$ cat src/rtl/mux4_rr_arbiter_if.sv
// Bundle of the requester-side and downstream-side signals of the 4:1 round-robin mux arbiter.
// The slave modport is the arbiter; the master modport is whatever drives the requesters and the sink.
interface mux4_rr_arbiter_if #(
    parameter int WIDTH = 8
);
    logic [3:0]         req;
    logic [3:0]         last;
    logic [4*WIDTH-1:0] data_in;
    logic               out_ready;
    logic [3:0]         grant;
    logic [1:0]         sel;
    logic               out_valid;
    logic [WIDTH-1:0]   out_data;

    modport master (
        output req, last, data_in, out_ready,
        input  grant, sel, out_valid, out_data
    );

    modport slave (
        input  req, last, data_in, out_ready,
        output grant, sel, out_valid, out_data
    );
endinterface

$ cat src/rtl/mux4_rr_arbiter.sv
// Round-robin arbiter that sequences the select of a 4:1 mux under a valid/ready handshake.
// Optional multi-beat grants are enabled with the MUX_ARB_BURST_EN macro.
module mux4_rr_arbiter #(
    parameter int WIDTH     = 8,
    parameter int MAX_BURST = 4
) (
    input  logic                 clk,
    input  logic                 rst_n,
    mux4_rr_arbiter_if.slave     bus
);

    typedef enum logic {
        IDLE  = 1'b0,
        GRANT = 1'b1
    } state_t;

    state_t     r_state, w_state_next;
    logic [3:0] r_grant, w_grant_next;
    logic [1:0] r_sel, w_sel_next;
    logic [1:0] r_ptr, w_ptr_next;
    logic       r_valid, w_valid_next;

    logic [WIDTH-1:0] w_slice [4];
    logic [3:0]       w_arb_req;
    logic [1:0]       w_arb_ptr;
    logic [1:0]       w_win;
    logic             w_any;
    logic             w_abort;
    logic             w_accept;
    logic             w_burst_more;

    genvar gi;
    generate
        for (gi = 0; gi < 4; gi++) begin : g_slice
            assign w_slice[gi] = bus.data_in[gi*WIDTH +: WIDTH];
        end
    endgenerate

    assign w_abort  = (r_state == GRANT) && !bus.req[r_sel];
    assign w_accept = (r_state == GRANT) && bus.req[r_sel] && bus.out_ready;

    // While granted, the current owner is excluded and the search starts just past it,
    // which is exactly where the pointer will land if this beat completes the grant.
    assign w_arb_req = (r_state == GRANT) ? (bus.req & ~r_grant) : bus.req;
    assign w_arb_ptr = (r_state == GRANT) ? (r_sel + 2'd1) : r_ptr;
    assign w_any     = |w_arb_req;

    always_comb begin
        logic [1:0] idx;
        w_win = 2'd0;
        idx   = 2'd0;
        for (int k = 3; k >= 0; k--) begin
            idx = w_arb_ptr + 2'(k);
            if (w_arb_req[idx]) begin
                w_win = idx;
            end
        end
    end

`ifdef MUX_ARB_BURST_EN
    localparam int                CW       = $clog2(MAX_BURST) + 1;
    localparam logic [CW-1:0]     BEAT_MAX = CW'(MAX_BURST - 1);

    logic [CW-1:0] r_beat, w_beat_next;

    assign w_burst_more = !bus.last[r_sel] && (r_beat < BEAT_MAX);

    always_comb begin
        w_beat_next = r_beat;
        if (w_abort) begin
            w_beat_next = '0;
        end else if (w_accept) begin
            w_beat_next = w_burst_more ? (r_beat + CW'(1)) : '0;
        end
    end

    always_ff @(posedge clk or negedge rst_n) begin
        if (!rst_n) begin
            r_beat <= '0;
        end else begin
            r_beat <= w_beat_next;
        end
    end
`else
    assign w_burst_more = 1'b0;
`endif

    always_comb begin
        w_state_next = r_state;
        w_grant_next = r_grant;
        w_sel_next   = r_sel;
        w_ptr_next   = r_ptr;
        w_valid_next = r_valid;
        case (r_state)
            IDLE: begin
                if (w_any) begin
                    w_state_next = GRANT;
                    w_grant_next = 4'b0001 << w_win;
                    w_sel_next   = w_win;
                    w_valid_next = 1'b1;
                end
            end
            GRANT: begin
                if (w_abort) begin
                    w_state_next = IDLE;
                    w_grant_next = 4'b0000;
                    w_valid_next = 1'b0;
                end else if (w_accept && !w_burst_more) begin
                    w_ptr_next = r_sel + 2'd1;
                    if (w_any) begin
                        w_grant_next = 4'b0001 << w_win;
                        w_sel_next   = w_win;
                    end else begin
                        w_state_next = IDLE;
                        w_grant_next = 4'b0000;
                        w_valid_next = 1'b0;
                    end
                end
            end
            default: begin
                w_state_next = IDLE;
                w_grant_next = 4'b0000;
                w_valid_next = 1'b0;
            end
        endcase
    end

    always_ff @(posedge clk or negedge rst_n) begin
        if (!rst_n) begin
            r_state <= IDLE;
            r_grant <= 4'b0000;
            r_sel   <= 2'd0;
            r_ptr   <= 2'd0;
            r_valid <= 1'b0;
        end else begin
            r_state <= w_state_next;
            r_grant <= w_grant_next;
            r_sel   <= w_sel_next;
            r_ptr   <= w_ptr_next;
            r_valid <= w_valid_next;
        end
    end

    assign bus.grant     = r_grant;
    assign bus.sel       = r_sel;
    assign bus.out_valid = r_valid;
    assign bus.out_data  = r_valid ? w_slice[r_sel] : '0;

endmodule

$ cat src/flat_wrapper.sv
// flat-port wrapper written by rule: the top's interface ports become plain ports
module mux4_rr_arbiter_flat 
#(
    parameter int WIDTH     = 8,
    parameter int MAX_BURST = 4
)
  (clk, rst_n, bus_req, bus_last, bus_data_in, bus_out_ready, bus_grant, bus_sel, bus_out_valid, bus_out_data);
  mux4_rr_arbiter_if #(.WIDTH(WIDTH)) bus_i ();
  input  logic clk;
  input  logic rst_n;
  input wire logic [$bits(bus_i.req)-1:0] bus_req;
  input wire logic [$bits(bus_i.last)-1:0] bus_last;
  input wire logic [$bits(bus_i.data_in)-1:0] bus_data_in;
  input wire logic [$bits(bus_i.out_ready)-1:0] bus_out_ready;
  output wire logic [$bits(bus_i.grant)-1:0] bus_grant;
  output wire logic [$bits(bus_i.sel)-1:0] bus_sel;
  output wire logic [$bits(bus_i.out_valid)-1:0] bus_out_valid;
  output wire logic [$bits(bus_i.out_data)-1:0] bus_out_data;
  assign bus_i.req = bus_req;
  assign bus_i.last = bus_last;
  assign bus_i.data_in = bus_data_in;
  assign bus_i.out_ready = bus_out_ready;
  assign bus_grant = bus_i.grant;
  assign bus_sel = bus_i.sel;
  assign bus_out_valid = bus_i.out_valid;
  assign bus_out_data = bus_i.out_data;
  mux4_rr_arbiter #(.WIDTH(WIDTH), .MAX_BURST(MAX_BURST)) u_core (.clk(clk), .rst_n(rst_n), .bus(bus_i));
endmodule
$ cat config.mk
export PLATFORM = ihp-sg13g2
export DESIGN_NAME = mux4_rr_arbiter_flat
export DESIGN_NICKNAME = d
export VERILOG_FILES = /design/src/rtl/mux4_rr_arbiter_if.sv /design/src/rtl/mux4_rr_arbiter.sv /design/src/flat_wrapper.sv
export SDC_FILE = /design/constraint.sdc
export NUM_CORES = 1
export LEC_CHECK = 0
export CAP_MARGIN = 20
export CORE_AREA = 17 17 80 83
export DETAILED_ROUTE_END_ITERATION = 6
export DIE_AREA = 0 0 97 100
export DONT_BUFFER_PORTS = 1
export PLACE_DENSITY = 0.61
export SETUP_SLACK_MARGIN = 0.2
export SYNTH_ARGS = -nofsm -noshare
export SYNTH_HDL_FRONTEND = slang
export SYNTH_SLANG_ARGS = --single-unit
$ cat constraint.sdc
create_clock -name clk -period 2.14 [get_ports clk]
set_input_delay 0.214 -clock clk [delete_from_list [all_inputs] [get_ports clk]]
set_output_delay 0.214 -clock clk [all_outputs]
set_load 0.05 [all_outputs]
Word-level counts from Yosys, hierarchy flattened
Cells that the tools add are included.
{"block": "totals", "out_inout_bits": 15, "ff_bits": 10, "inputBits": 43, "wordCells": 73}
{"block": "classes", "n_shift": 1, "n_mux": 38, "bitwise": 5, "addsub": 4, "n_lt_le_gt_ge": 6, "eq_ne": 5, "reduce_logical": 9}
{"op": "$mux W8", "n": 3}
{"op": "$mux W4", "n": 5}
{"op": "$bmux W8 S2", "n": 1}
{"op": "$mux W2", "n": 8}
{"op": "$lt A2 B3 Y1 const B", "n": 5}
{"op": "$mux W1", "n": 12}
{"op": "$bmux W1 S2", "n": 5}
{"op": "$pmux W4 S2", "n": 1}
{"op": "$ne A3 B3 Y1 const B", "n": 2}
{"op": "$reduce_and A3 Y1", "n": 2}
{"op": "$add A2 B1 Y2 const B", "n": 2}
{"op": "$add A2 B2 Y2 const B", "n": 2}
{"op": "$and A4 B4 Y4", "n": 1}
{"op": "$ne A2 B2 Y1 const B", "n": 2}
{"op": "$not A4 Y4", "n": 1}
{"op": "$pmux W1 S2", "n": 2}
{"op": "$pmux W2 S2", "n": 1}
{"op": "$reduce_and A2 Y1", "n": 2}
{"op": "$reduce_or A4 Y1", "n": 1}
{"op": "$shl A1 B2 Y4 const A", "n": 1}
{"op": "$ge A3 B3 Y1 const B", "n": 1}
{"op": "$logic_and A1 B1 Y1", "n": 3}
{"op": "$not A2 Y3", "n": 1}
{"op": "$ne A2 B1 Y1 const B", "n": 1}
{"op": "other kinds (2)", "n": 3}

Depth between registers and ports, before layout
Gate-level depths: netlist of the first run.
{"block": "logic_depth", "depth_word": 14, "depth_mapped": 8, "depth_no_buf": 6}

Least setup slack after synthesis of the first run
Ideal clock, no wire load.
{"block": "synth_timing", "path_type": "register to output", "startpoint": "register u_core.r_sel[0], in the netlist u_core.bus.sel[0]", "endpoint": "output bus_out_data[0]", "slack_ps": 802, "required_ps": 1926, "t_arrival_ps": 1124, "path_stages_with_launch": 5, "path_buffers": 2, "cell_sequence": "dfrbpq_1 > buf_1 > buf_2 > mux4_1 > and2_1"}
{"block": "synth_via", "elab_chain_len": 5}
{"element": "start, declared", "line": "mux4_rr_arbiter.sv:19", "text": "logic [1:0] r_sel, w_sel_next;"}
{"element": "start signal, assigned", "line": "mux4_rr_arbiter.sv:138", "text": "r_sel <= w_sel_next;"}
{"element": "$not A2 Y3 (not written as such)", "line": "mux4_rr_arbiter.sv:147", "text": "assign bus.out_data = r_valid ? w_slice[r_sel] : '0;"}
{"element": "$bmux W8 S2", "line": "mux4_rr_arbiter.sv:147"}
{"element": "$mux W8 (not written as such) (2 in a row)", "line": "mux4_rr_arbiter.sv:147"}
{"element": "$mux W8", "line": "mux4_rr_arbiter.sv:147"}
{"element": "end, declared", "line": "flat_wrapper.sv:18", "text": "output wire logic [$bits(bus_i.out_data)-1:0] bus_out_data;"}
Every way passes these cells. The select of a mux whose other input is x is not followed.

Worst setup path in the final report of the first run
{"block": "layout_timing", "startpoint": "register u_core.r_sel[0], in the netlist u_core.bus.sel[0]", "endpoint": "output bus_out_data[1]"}
Same word-level chain as after synthesis.

==> impl_metrics.py, run 1 <==
metrics = {
    "status": {
        "status": "finished clean",
    },
    "sta": {
        "fmax_mhz": 639,
        "fin_crit_sh_pct": 73.1,
        "final.setup.tns_ps": 0,
        "rsz0062_at_grt": "false",
        "layout_setup_ws_ps": 575,
        "drv_fanout": 0,
        "tightest_slew_ps": 326,
        "setup_violations": 0,
        "fin_crit_ps": 1560,
        "skew_ps": 2.62,
        "max_slew_margin_pct": 87.0,
        "drv_slew": 0,
        "timing.final.hold_violations": 0,
    },
    "clocking": {
        "cts_tree": "done",
        "postCtsSetupRepairBufs": 0,
        "ctsLongestPathBuffers": 2,
        "htreeDepth": 1,
        "ctsResizeCount": 0,
        "cts_root_buf": "buf_2",
        "cts_buffers": 3,
        "clock-sinks": 10,
        "cts.clk_slew.worst_paths_ps": 60,
        "clock_latency_ps": 160,
        "hold_buffers": 0,
    },
    "flow_run": {
        "maxCapViolCount": 0,
    },
    "floorplanning": {
        "fp.dieW_um": 97,
        "start_util_pct": 44.0,
        "die-area_um2": 9700,
        "die_y_um": 100,
        "rows": 16,
        "num_tap_cells": 0,
        "core_area_um2": 3770,
        "io_pins": 58,
    },
    "critical_path": {
        "worstPathRequired_ps": 1930,
        "crit_arrival_ps": 1350,
        "cp_slowest_cell": "buf_2",
        "crit_buf_inv": 2,
        "critPathMaxFanout": 8,
        "reg2reg_from": "u_core.bus.grant[2]$_DFFE_PN0P_",
        "max_stage_delay_ps": 280,
        "start_kind": "register",
        "crit_family": "buffers and inverters",
        "crit_chain": "buf_2, buf_1, mux4_1, and2_1",
        "worst-setup-path-type": "register to output pin",
        "startpoint": "u_core.bus.sel[0]$_DFFE_PN0P_",
        "endpoint_kind": "output pin",
    },
    "global_routing": {
        "grt_pass1_vias": 817,
        "grt_max_degree": 11,
        "grtUsageTotal_pct": 5.55,
        "overflow": 0,
        "antenna_found_initial": 0,
        "grt_pass1_wl_um": 5650,
    },
    "power_and_ir_drop": {
        "cellLeakagePower_nw": 139,
        "peakVddDrop_mv": 5.61,
        "p_per_area_nw_per_um2": 770,
        "report.power.total_mw": 1.26,
    },
    "logic_synthesis": {
        "synth_area_leaders": "dfrbpq_1, mux4_1, o21ai_1",
        "synth_top_area_share_pct": 29.5,
        "synth_seq_area_share_pct": 29.5,
        "synth_cell_types": 29,
        "syn-num-nets": 147,
        "ys_warn_count": 1,
        "avgSynthCellArea_um2": 16.0,
        "ys_ff_latch": 10,
        "synth_top_cell_by_area": "dfrbpq_1",
        "yosysMostFrequentCell": "o21ai_1",
        "syn_inst": 104,
        "syn_area_um2": 1660,
        "synth_common_cells": "o21ai_1, nand2_1, and2_1, dfrbpq_1, mux4_1",
        "synthFlopType": "dfrbpq_1",
    },
    "routing": {
        "drtIter0Drc": 48,
        "drt_wl_total_um": 3650,
        "via_per_inst": 7.42,
        "wire_per_inst_um": 33.8,
        "drc_errors": 0,
        "first_pass_iters": 4,
        "detail-route-antenna-nets": 0,
        "vias": 801,
    },
    "placement": {
        "hpwl_um": 3100,
        "gp_congestion": 0.589,
        "portBuffers": 0,
        "dp_slack_ps": 666,
    },
    "min_path": {
        "min_path_type": "primary input to asynchronous set/reset pin",
    },
    "cells_and_area": {
        "diodes": 0,
        "drive_above_1_share_pct": 6.48,
        "nets": 153,
        "area_growth_pct": -1.20,
    },
}
## area by class of cell
| class | count | area [um2] |
|---|---|---|
| flip-flops and latches | 10 | 490 |
| multi-input cells | 80 | 1030 |
| inverters | 9 | 54.4 |
| fillers | 236 | 2130 |
| clock buffers | 3 | 27.2 |
| repair buffers | 6 | 45.4 |
## final timing paths
path / end / slack (ps) / cells after the start
worst max-delay path: bus_out_data[1] / 580 / 4
worst min-delay path: u_core.bus.sel[0]$_DFFE_PN0P_ / 150 / 0
worst max register to register: u_core.bus.grant[1]$_DFFE_PN0P_ / 640 / 6
worst min register to register: u_core.r_ptr[1]$_DFFE_PN0P_ / 310 / 2
max in group asynchronous: u_core.bus.sel[1]$_DFFE_PN0P_ / 1970 / 0
min in group clk: u_core.r_ptr[1]$_DFFE_PN0P_ / 210 / 2
## placed cells by master, fill, tap and decap left out, types with 2 or more instances in the layout
master	Yosys	layout
inv_1	8	8
dfrbpq_1	10	10
and2_1	10	10
buf_2	1	4
nand2_1	12	12
nand3_1	5	5
buf_1	2	5
a21oi_1	7	7
nor2b_1	2	2
a221oi_1	3	3
o21ai_1	14	14
a22oi_1	2	2
or2_1	3	3
mux4_1	9	9
nand2b_1	2	2
## routing by layer
metal   wire (um)  track usage, %
Metal2       2030            15.2
Metal3       1490            8.09
Metal4        124               0
Metal5         11               0
## per-stage QoR
step                instances  hold WS (ps)  cell area, um2  util (%)
floorplan                 104           273            1660         -
global placement          105           294            1610      42.8
detailed placement        105           294            1610      42.8
CTS                       108           145            1640      43.5
global route              108           124            1640      43.5
finish                    108           147            1640      43.5
## kinds of logic after synthesis
| family | after synthesis | share of synthesized area [%] |
|---|---|---|
| buf+inv | 14 | 8.84 |
| simple gates | 42 | 22.8 |
| mux | 10 | 21.8 |
| flops | 10 | 29.5 |
| compound gates | 27 | 16.2 |
| xor+xnor | 1 | 0.873 |
## worst register-to-register path, stage delays in order, from the launching register on
cell and delay [ps]:
dfrbpq_1 350, inv_1 100, a221oi_1 300, nand2_1 190
o21ai_1 260, nand2_1 100, o21ai_1 60
## state kept, by name (all words and copies together), names as in the netlist
register / count
u_core.bus.grant: 4
u_core.bus.sel: 2
u_core.r_ptr: 2
u_core.r_state: 1
u_core.bus.out_valid: 1
## report_power, final
group          internal [mW]  switching (mW)  total [mW]
Clock                 0.0279          0.0384      0.0664
Sequential             0.362           0.106       0.468
Combinational          0.311           0.420       0.731
Total                  0.701           0.564        1.26
Power figures use the tool's default switching activity.
==> run 2, diff against run 1 <==
--- a/config.mk
+++ b/config.mk
@@ -10,7 +10,7 @@
 export DETAILED_ROUTE_END_ITERATION = 6
 export DIE_AREA = 0 0 97 100
 export DONT_BUFFER_PORTS = 1
-export PLACE_DENSITY = 0.61
+export PLACE_DENSITY = 0.63
 export SETUP_SLACK_MARGIN = 0.2
 export SYNTH_ARGS = -nofsm -noshare
 export SYNTH_HDL_FRONTEND = slang
==> constraint.sdc (replaced) <==
create_clock -name clk -period 1.4 [get_ports clk]
set_input_delay 0.14 -clock clk [delete_from_list [all_inputs] [get_ports clk]]
set_output_delay 0.14 -clock clk [all_outputs]
set_load 0.05 [all_outputs]
==> run 2 against run 1 <==
  * Clock-buffer cell count unchanged
  * Total power rose by 70%
  * Worst setup slack lost 380 ps
  * Hold slack worse by 78 ps
  * Final cell count increased by 19%
  * Sequential share of layout area is 3.1 points lower
  * Routed wire length grew 12%
  * Utilization up 5.5 points
  * Sequential power is 36% higher
  * Die area did not move
  * Combinational power is 93% higher
  * Final area is 13% higher
  * Largest cell class unchanged
==> impl_metrics.py, run 2 (synthesis results as in run 1) <==
metrics = {
    "global_routing": {
        "antenna_found_initial": 0,
        "grt_max_degree": 11,
        "grt_pass1_wl_um": 6140,
        "grt_pass1_vias": 858,
        "grtUsageTotal_pct": 6.11,
        "overflow": 0,
    },
    "sta": {
        "fin_crit_sh_pct": 85.8,
        "fmax_mhz": 833,
        "fin_crit_ps": 1200,
        "final.setup.tns_ps": 0,
        "rsz0062_at_grt": "true",
        "tightest_slew_ps": 239,
        "skew_ps": 6.25,
        "drv_fanout": 0,
        "timing.final.hold_violations": 0,
        "drv_slew": 0,
        "setup_violations": 0,
        "max_slew_margin_pct": 90.5,
    },
    "clocking": {
        "cts_tree": "done",
        "htreeDepth": 1,
        "clock_latency_ps": 160,
        "hold_buffers": 0,
        "clock-sinks": 10,
        "cts.clk_slew.worst_paths_ps": 60,
        "cts_buffers": 3,
        "cts_root_buf": "buf_2",
        "ctsLongestPathBuffers": 2,
    },
    "status": {
        "status": "finished clean",
    },
    "placement": {
        "place_area_um2": 1650,
        "gp_congestion": 0.643,
        "portBuffers": 0,
        "dp_cells": 110,
        "hpwl_um": 3280,
    },
    "routing": {
        "via_per_inst": 7.00,
        "first_pass_iters": 4,
        "detail-route-antenna-nets": 0,
        "drtIter0Drc": 116,
        "drt_wl_total_um": 4080,
        "drc_errors": 0,
        "wire_per_inst_um": 31.7,
        "vias": 903,
    },
    "flow_run": {
        "maxCapViolCount": 0,
    },
    "cells_and_area": {
        "multi_input_area_um2": 1050,
        "final_common_cell": "buf_1",
        "final_cell_area_um2": 1850,
        "diodes": 0,
        "nFillCells": 243,
        "stdcell_count": 129,
        "area_growth_pct": 11.4,
        "final_cell_mix": "buf_1, o21ai_1, nand2_1",
        "drive_above_1_share_pct": 21.7,
        "largest_reg_flops": 4,
        "seq_area_um2": 495,
        "nets": 174,
    },
    "power_and_ir_drop": {
        "peakVddDrop_mv": 7.68,
        "pwr-share-clk_pct": 4.7,
        "p_sw_uw": 931,
        "p_comb_share_pct": 65.6,
        "p_int_mw": 1.21,
        "p_per_area_nw_per_um2": 1160,
        "cellLeakagePower_nw": 127,
        "switching_share_pct": 43.4,
        "power_frac_seq_pct": 29.7,
    },
    "floorplanning": {
        "fp.dieW_um": 97,
        "num_tap_cells": 0,
        "io_pins": 58,
        "die-area_um2": 9700,
        "start_util_pct": 44.0,
        "die_y_um": 100,
        "rows": 16,
        "core_area_um2": 3770,
    },
    "critical_path": {
        "endpoint_kind": "register",
        "worst-setup-path-type": "register to register",
        "critPathMaxFanout": 7,
        "start_kind": "register",
        "worstPathRequired_ps": 1430,
        "crit_arrival_ps": 1230,
        "reg2reg_slack_ps": 200,
    },
    "min_path": {
        "min_path_type": "primary input to asynchronous set/reset pin",
    },
}
run 2: cell types whose count changed in the layout (fill, tap and decap cells not counted), sizes merged:
cell | previous run | this run
buf | 9 | 30
run 2: metrics by stage:
| step | hold WS (ps) | worst slack (ps) | total power, mW | utilization (%) |
|---|---|---|---|---|
| 3_5_place_dp | 241 | 27.3 | 1.87 | 43.8 |
| 6_report | 68.9 | 199 | 2.14 | 49.0 |
| 2_1_floorplan | 237 | 177 | 1.76 | - |
| 5_1_grt | 45.8 | 118 | 2.28 | 49.0 |
| 3_3_place_gp | 242 | 91.6 | 1.84 | 43.8 |
| 4_1_cts | 67.6 | 200 | 2.06 | 46.6 |
run 2: cell type report:
class                   instances  share of cell area, %
multi-input cells              80                   56.9
flip-flops and latches         10                   26.8
repair buffers                 27                   12.0
inverters                       9                   2.94
clock buffers                   3                   1.47
run 2: final timing paths:
kind,startpoint,to,depth (start not counted)
max,u_core.bus.sel[0]$_DFFE_PN0P_,u_core.bus.grant[1]$_DFFE_PN0P_,7
min,rst_n,u_core.r_ptr[0]$_DFFE_PN0P_,0
max reg2reg,u_core.bus.sel[0]$_DFFE_PN0P_,u_core.bus.grant[1]$_DFFE_PN0P_,7
min reg2reg,u_core.bus.out_valid$_DFFE_PN0P_,u_core.bus.out_valid$_DFFE_PN0P_,2
max in group asynchronous,rst_n,u_core.bus.grant[0]$_DFFE_PN0P_,0
min in group clk,bus_out_ready,u_core.r_ptr[0]$_DFFE_PN0P_,2
run 2: metal layers:
metal / wire length (um) / share of wire (%) / track usage, %
Metal5: 0 / 0 / 0
Metal4: 181 / 4.4 / 0
Metal3: 2030 / 50 / 9.80
Metal2: 1870 / 46 / 15.5
run 2: repair_timing:
item                                    in CTS  in global routing
resized for setup                           13                  5
pin swaps                                    4                  3
endpoints found under the setup margin      14                 14
setup buffers                                6                 10
run 2: power by group through the flow:
stage	clock [mW]	combinational, mW	sequential [mW]
after CTS	0.103	1.31	0.649
after floorplan	0	1.02	0.736
after global placement	0	1.20	0.647
final	0.101	1.41	0.636
after detailed placement	0	1.22	0.650
after global routing	0.120	1.51	0.647
run 2: worst max-delay path, stage by stage, from the launching register on:
cell and delay (ps):
dfrbpq_2 240, xnor2_1 180, buf_1 120, nor4_1 40, o21ai_1 150, nand4_1 140, buf_2 120, o21ai_1 80
==> run 3, diff against run 2 <==
==> constraint.sdc (replaced) <==
create_clock -name clk -period 1.4 [get_ports clk]
set_input_delay 0.14 -clock clk [delete_from_list [all_inputs] [get_ports clk]]
set_output_delay 0.14 -clock clk [all_outputs]
set_load 0.01 [all_outputs]
==> run 3 against run 2 <==
  * Final area fell by 5.7%
  * First-iteration DRC count shrank 53%
  * Global-route usage down 0.59 points
  * Critical path depth did not move
  * Register-to-register slack about the same
  * Critical path type unchanged
  * Highest routed layer unchanged
==> impl_metrics.py, run 3 (synthesis results as in run 1) <==
metrics = {
    "cells_and_area": {
        "stdcell_count": 117,
        "largest_reg_flops": 4,
        "nets": 162,
        "final_cell_area_um2": 1750,
        "nFillCells": 224,
        "drive_above_1_share_pct": 13.7,
        "area_growth_pct": 5.02,
        "diodes": 0,
        "final_common_cell": "o21ai_1",
        "final_cell_mix": "o21ai_1, nand2_1, buf_1",
    },
    "routing": {
        "first_pass_iters": 4,
        "wl_metal4_um": 156,
        "detail-route-antenna-nets": 0,
        "metal2_length_um": 1920,
        "wl_metal3_um": 1590,
        "wire_per_inst_um": 31.4,
        "drtIter0Drc": 54,
        "drt_wl_total_um": 3670,
        "vias": 813,
        "via_per_inst": 6.95,
        "drc_errors": 0,
    },
    "sta": {
        "setup_violations": 0,
        "max_slew_margin_pct": 91.8,
        "rsz0062_at_grt": "true",
        "fin_hold_ws_ps": 73.4,
        "fmax_mhz": 841,
        "timing.final.hold_violations": 0,
        "fin_crit_sh_pct": 85.0,
        "final.setup.tns_ps": 0,
        "drv_fanout": 0,
        "fin_crit_ps": 1190,
        "drv_slew": 0,
        "tightest_slew_ps": 205,
        "skew_ps": 2.93,
    },
    "global_routing": {
        "grt_max_degree": 11,
        "grt_pass1_wl_um": 5670,
        "overflow": 0,
        "grt_pass1_vias": 814,
        "grtUsageTotal_pct": 5.52,
        "antenna_found_initial": 0,
    },
    "status": {
        "status": "finished clean",
    },
    "floorplanning": {
        "num_tap_cells": 0,
        "io_pins": 58,
        "die_y_um": 100,
        "start_util_pct": 44.0,
        "fp.dieW_um": 97,
        "core_area_um2": 3770,
        "die-area_um2": 9700,
        "rows": 16,
    },
    "critical_path": {
        "endpoint_kind": "register",
        "crit_arrival_ps": 1220,
        "timing.rr.end": "u_core.bus.grant[3]$_DFFE_PN0P_",
        "worstPathRequired_ps": 1430,
        "worst-setup-path-type": "register to register",
        "reg2reg_from": "u_core.bus.sel[1]$_DFFE_PN0P_",
        "r2r_cells": 7,
        "critPathMaxFanout": 5,
        "start_kind": "register",
        "startpoint": "u_core.bus.sel[1]$_DFFE_PN0P_",
        "worstSetupEndpoint": "u_core.bus.grant[3]$_DFFE_PN0P_",
        "reg2reg_slack_ps": 210,
    },
    "placement": {
        "place_area_um2": 1630,
        "portBuffers": 0,
        "hpwl_um": 3070,
        "gp_congestion": 0.624,
        "dp_cells": 107,
    },
    "clocking": {
        "cts_buffers": 3,
        "cts_root_buf": "buf_2",
        "cts_tree": "done",
        "cts.clk_slew.worst_paths_ps": 60,
        "ctsLongestPathBuffers": 2,
        "hold_buffers": 0,
        "htreeDepth": 1,
        "clock_latency_ps": 160,
        "clock-sinks": 10,
    },
    "flow_run": {
        "maxCapViolCount": 0,
    },
    "power_and_ir_drop": {
        "peakVddDrop_mv": 6.70,
        "p_per_area_nw_per_um2": 1030,
        "cellLeakagePower_nw": 136,
    },
    "min_path": {
        "min_path_type": "primary input to asynchronous set/reset pin",
    },
}
run 3: cell types whose count changed in the layout (fill, tap and decap cells not counted):
| cell | before | now |
|---|---|---|
| buf_1 | 19 | 11 |
| and2_2 | 8 | 0 |
| buf_8 | 0 | 1 |
| buf_4 | 2 | 0 |
| and2_1 | 2 | 10 |
| buf_2 | 9 | 6 |
run 3: what timing repair did:
item | CTS | global route
setup buffers | 4 | 3
setup endpoints to repair | 14 | 14
resized for setup | 5 | 5
pin swaps | 2 | 4
cloned | 0 | 0
run 3: worst min path at each step:
| stage | start | endpoint | slack, ps |
|---|---|---|---|
| floorplan | rst_n | u_core.bus.grant[0]$_DFFE_PN0P_ | 240 |
| global placement | rst_n | u_core.bus.grant[3]$_DFFE_PN0P_ | 240 |
| detailed placement | rst_n | u_core.bus.grant[3]$_DFFE_PN0P_ | 240 |
| CTS | rst_n | u_core.r_ptr[0]$_DFFE_PN0P_ | 70 |
| global route | rst_n | u_core.bus.sel[1]$_DFFE_PN0P_ | 50 |
| finish | rst_n | u_core.bus.sel[1]$_DFFE_PN0P_ | 70 |
run 3: critical path: stages (launching register included):
cell,delay [ps]
dfrbpq_2,240
xnor2_1,110
buf_2,100
a221oi_1,140
or4_1,140
nand4_1,130
buf_1,110
o21ai_1,90
run 3: through the flow:
step | util, % | power (mW) | worst slack (ps)
after CTS | 45.2 | 1.75 | 215
after floorplan | - | 1.50 | 212
final | 46.3 | 1.79 | 210
after global routing | 46.3 | 1.92 | 110
after detailed placement | 43.1 | 1.59 | 91.3
after global placement | 43.1 | 1.58 | 101
run 3: routing by layer:
| layer | share of wire [%] | global-route usage [%] |
|---|---|---|
| Metal5 | 0 | 0 |
| Metal4 | 4.3 | 0 |
| Metal2 | 52 | 15.3 |
| Metal3 | 43 | 7.90 |
run 3: layout make-up:
| class | instances | area, um2 | area share, % |
|---|---|---|---|
| repair buffers | 15 | 131 | 7.48 |
| inverters | 9 | 54.4 | 3.12 |
| clock buffers | 3 | 27.2 | 1.56 |
| multi-input cells | 80 | 1040 | 59.5 |
| flip-flops and latches | 10 | 495 | 28.4 |
run 3: where the power goes:
part / internal [mW] / total, mW / switching [mW]
Combinational: 0.541 / 1.03 / 0.488
Clock: 0.0427 / 0.101 / 0.0580
Sequential: 0.562 / 0.663 / 0.101
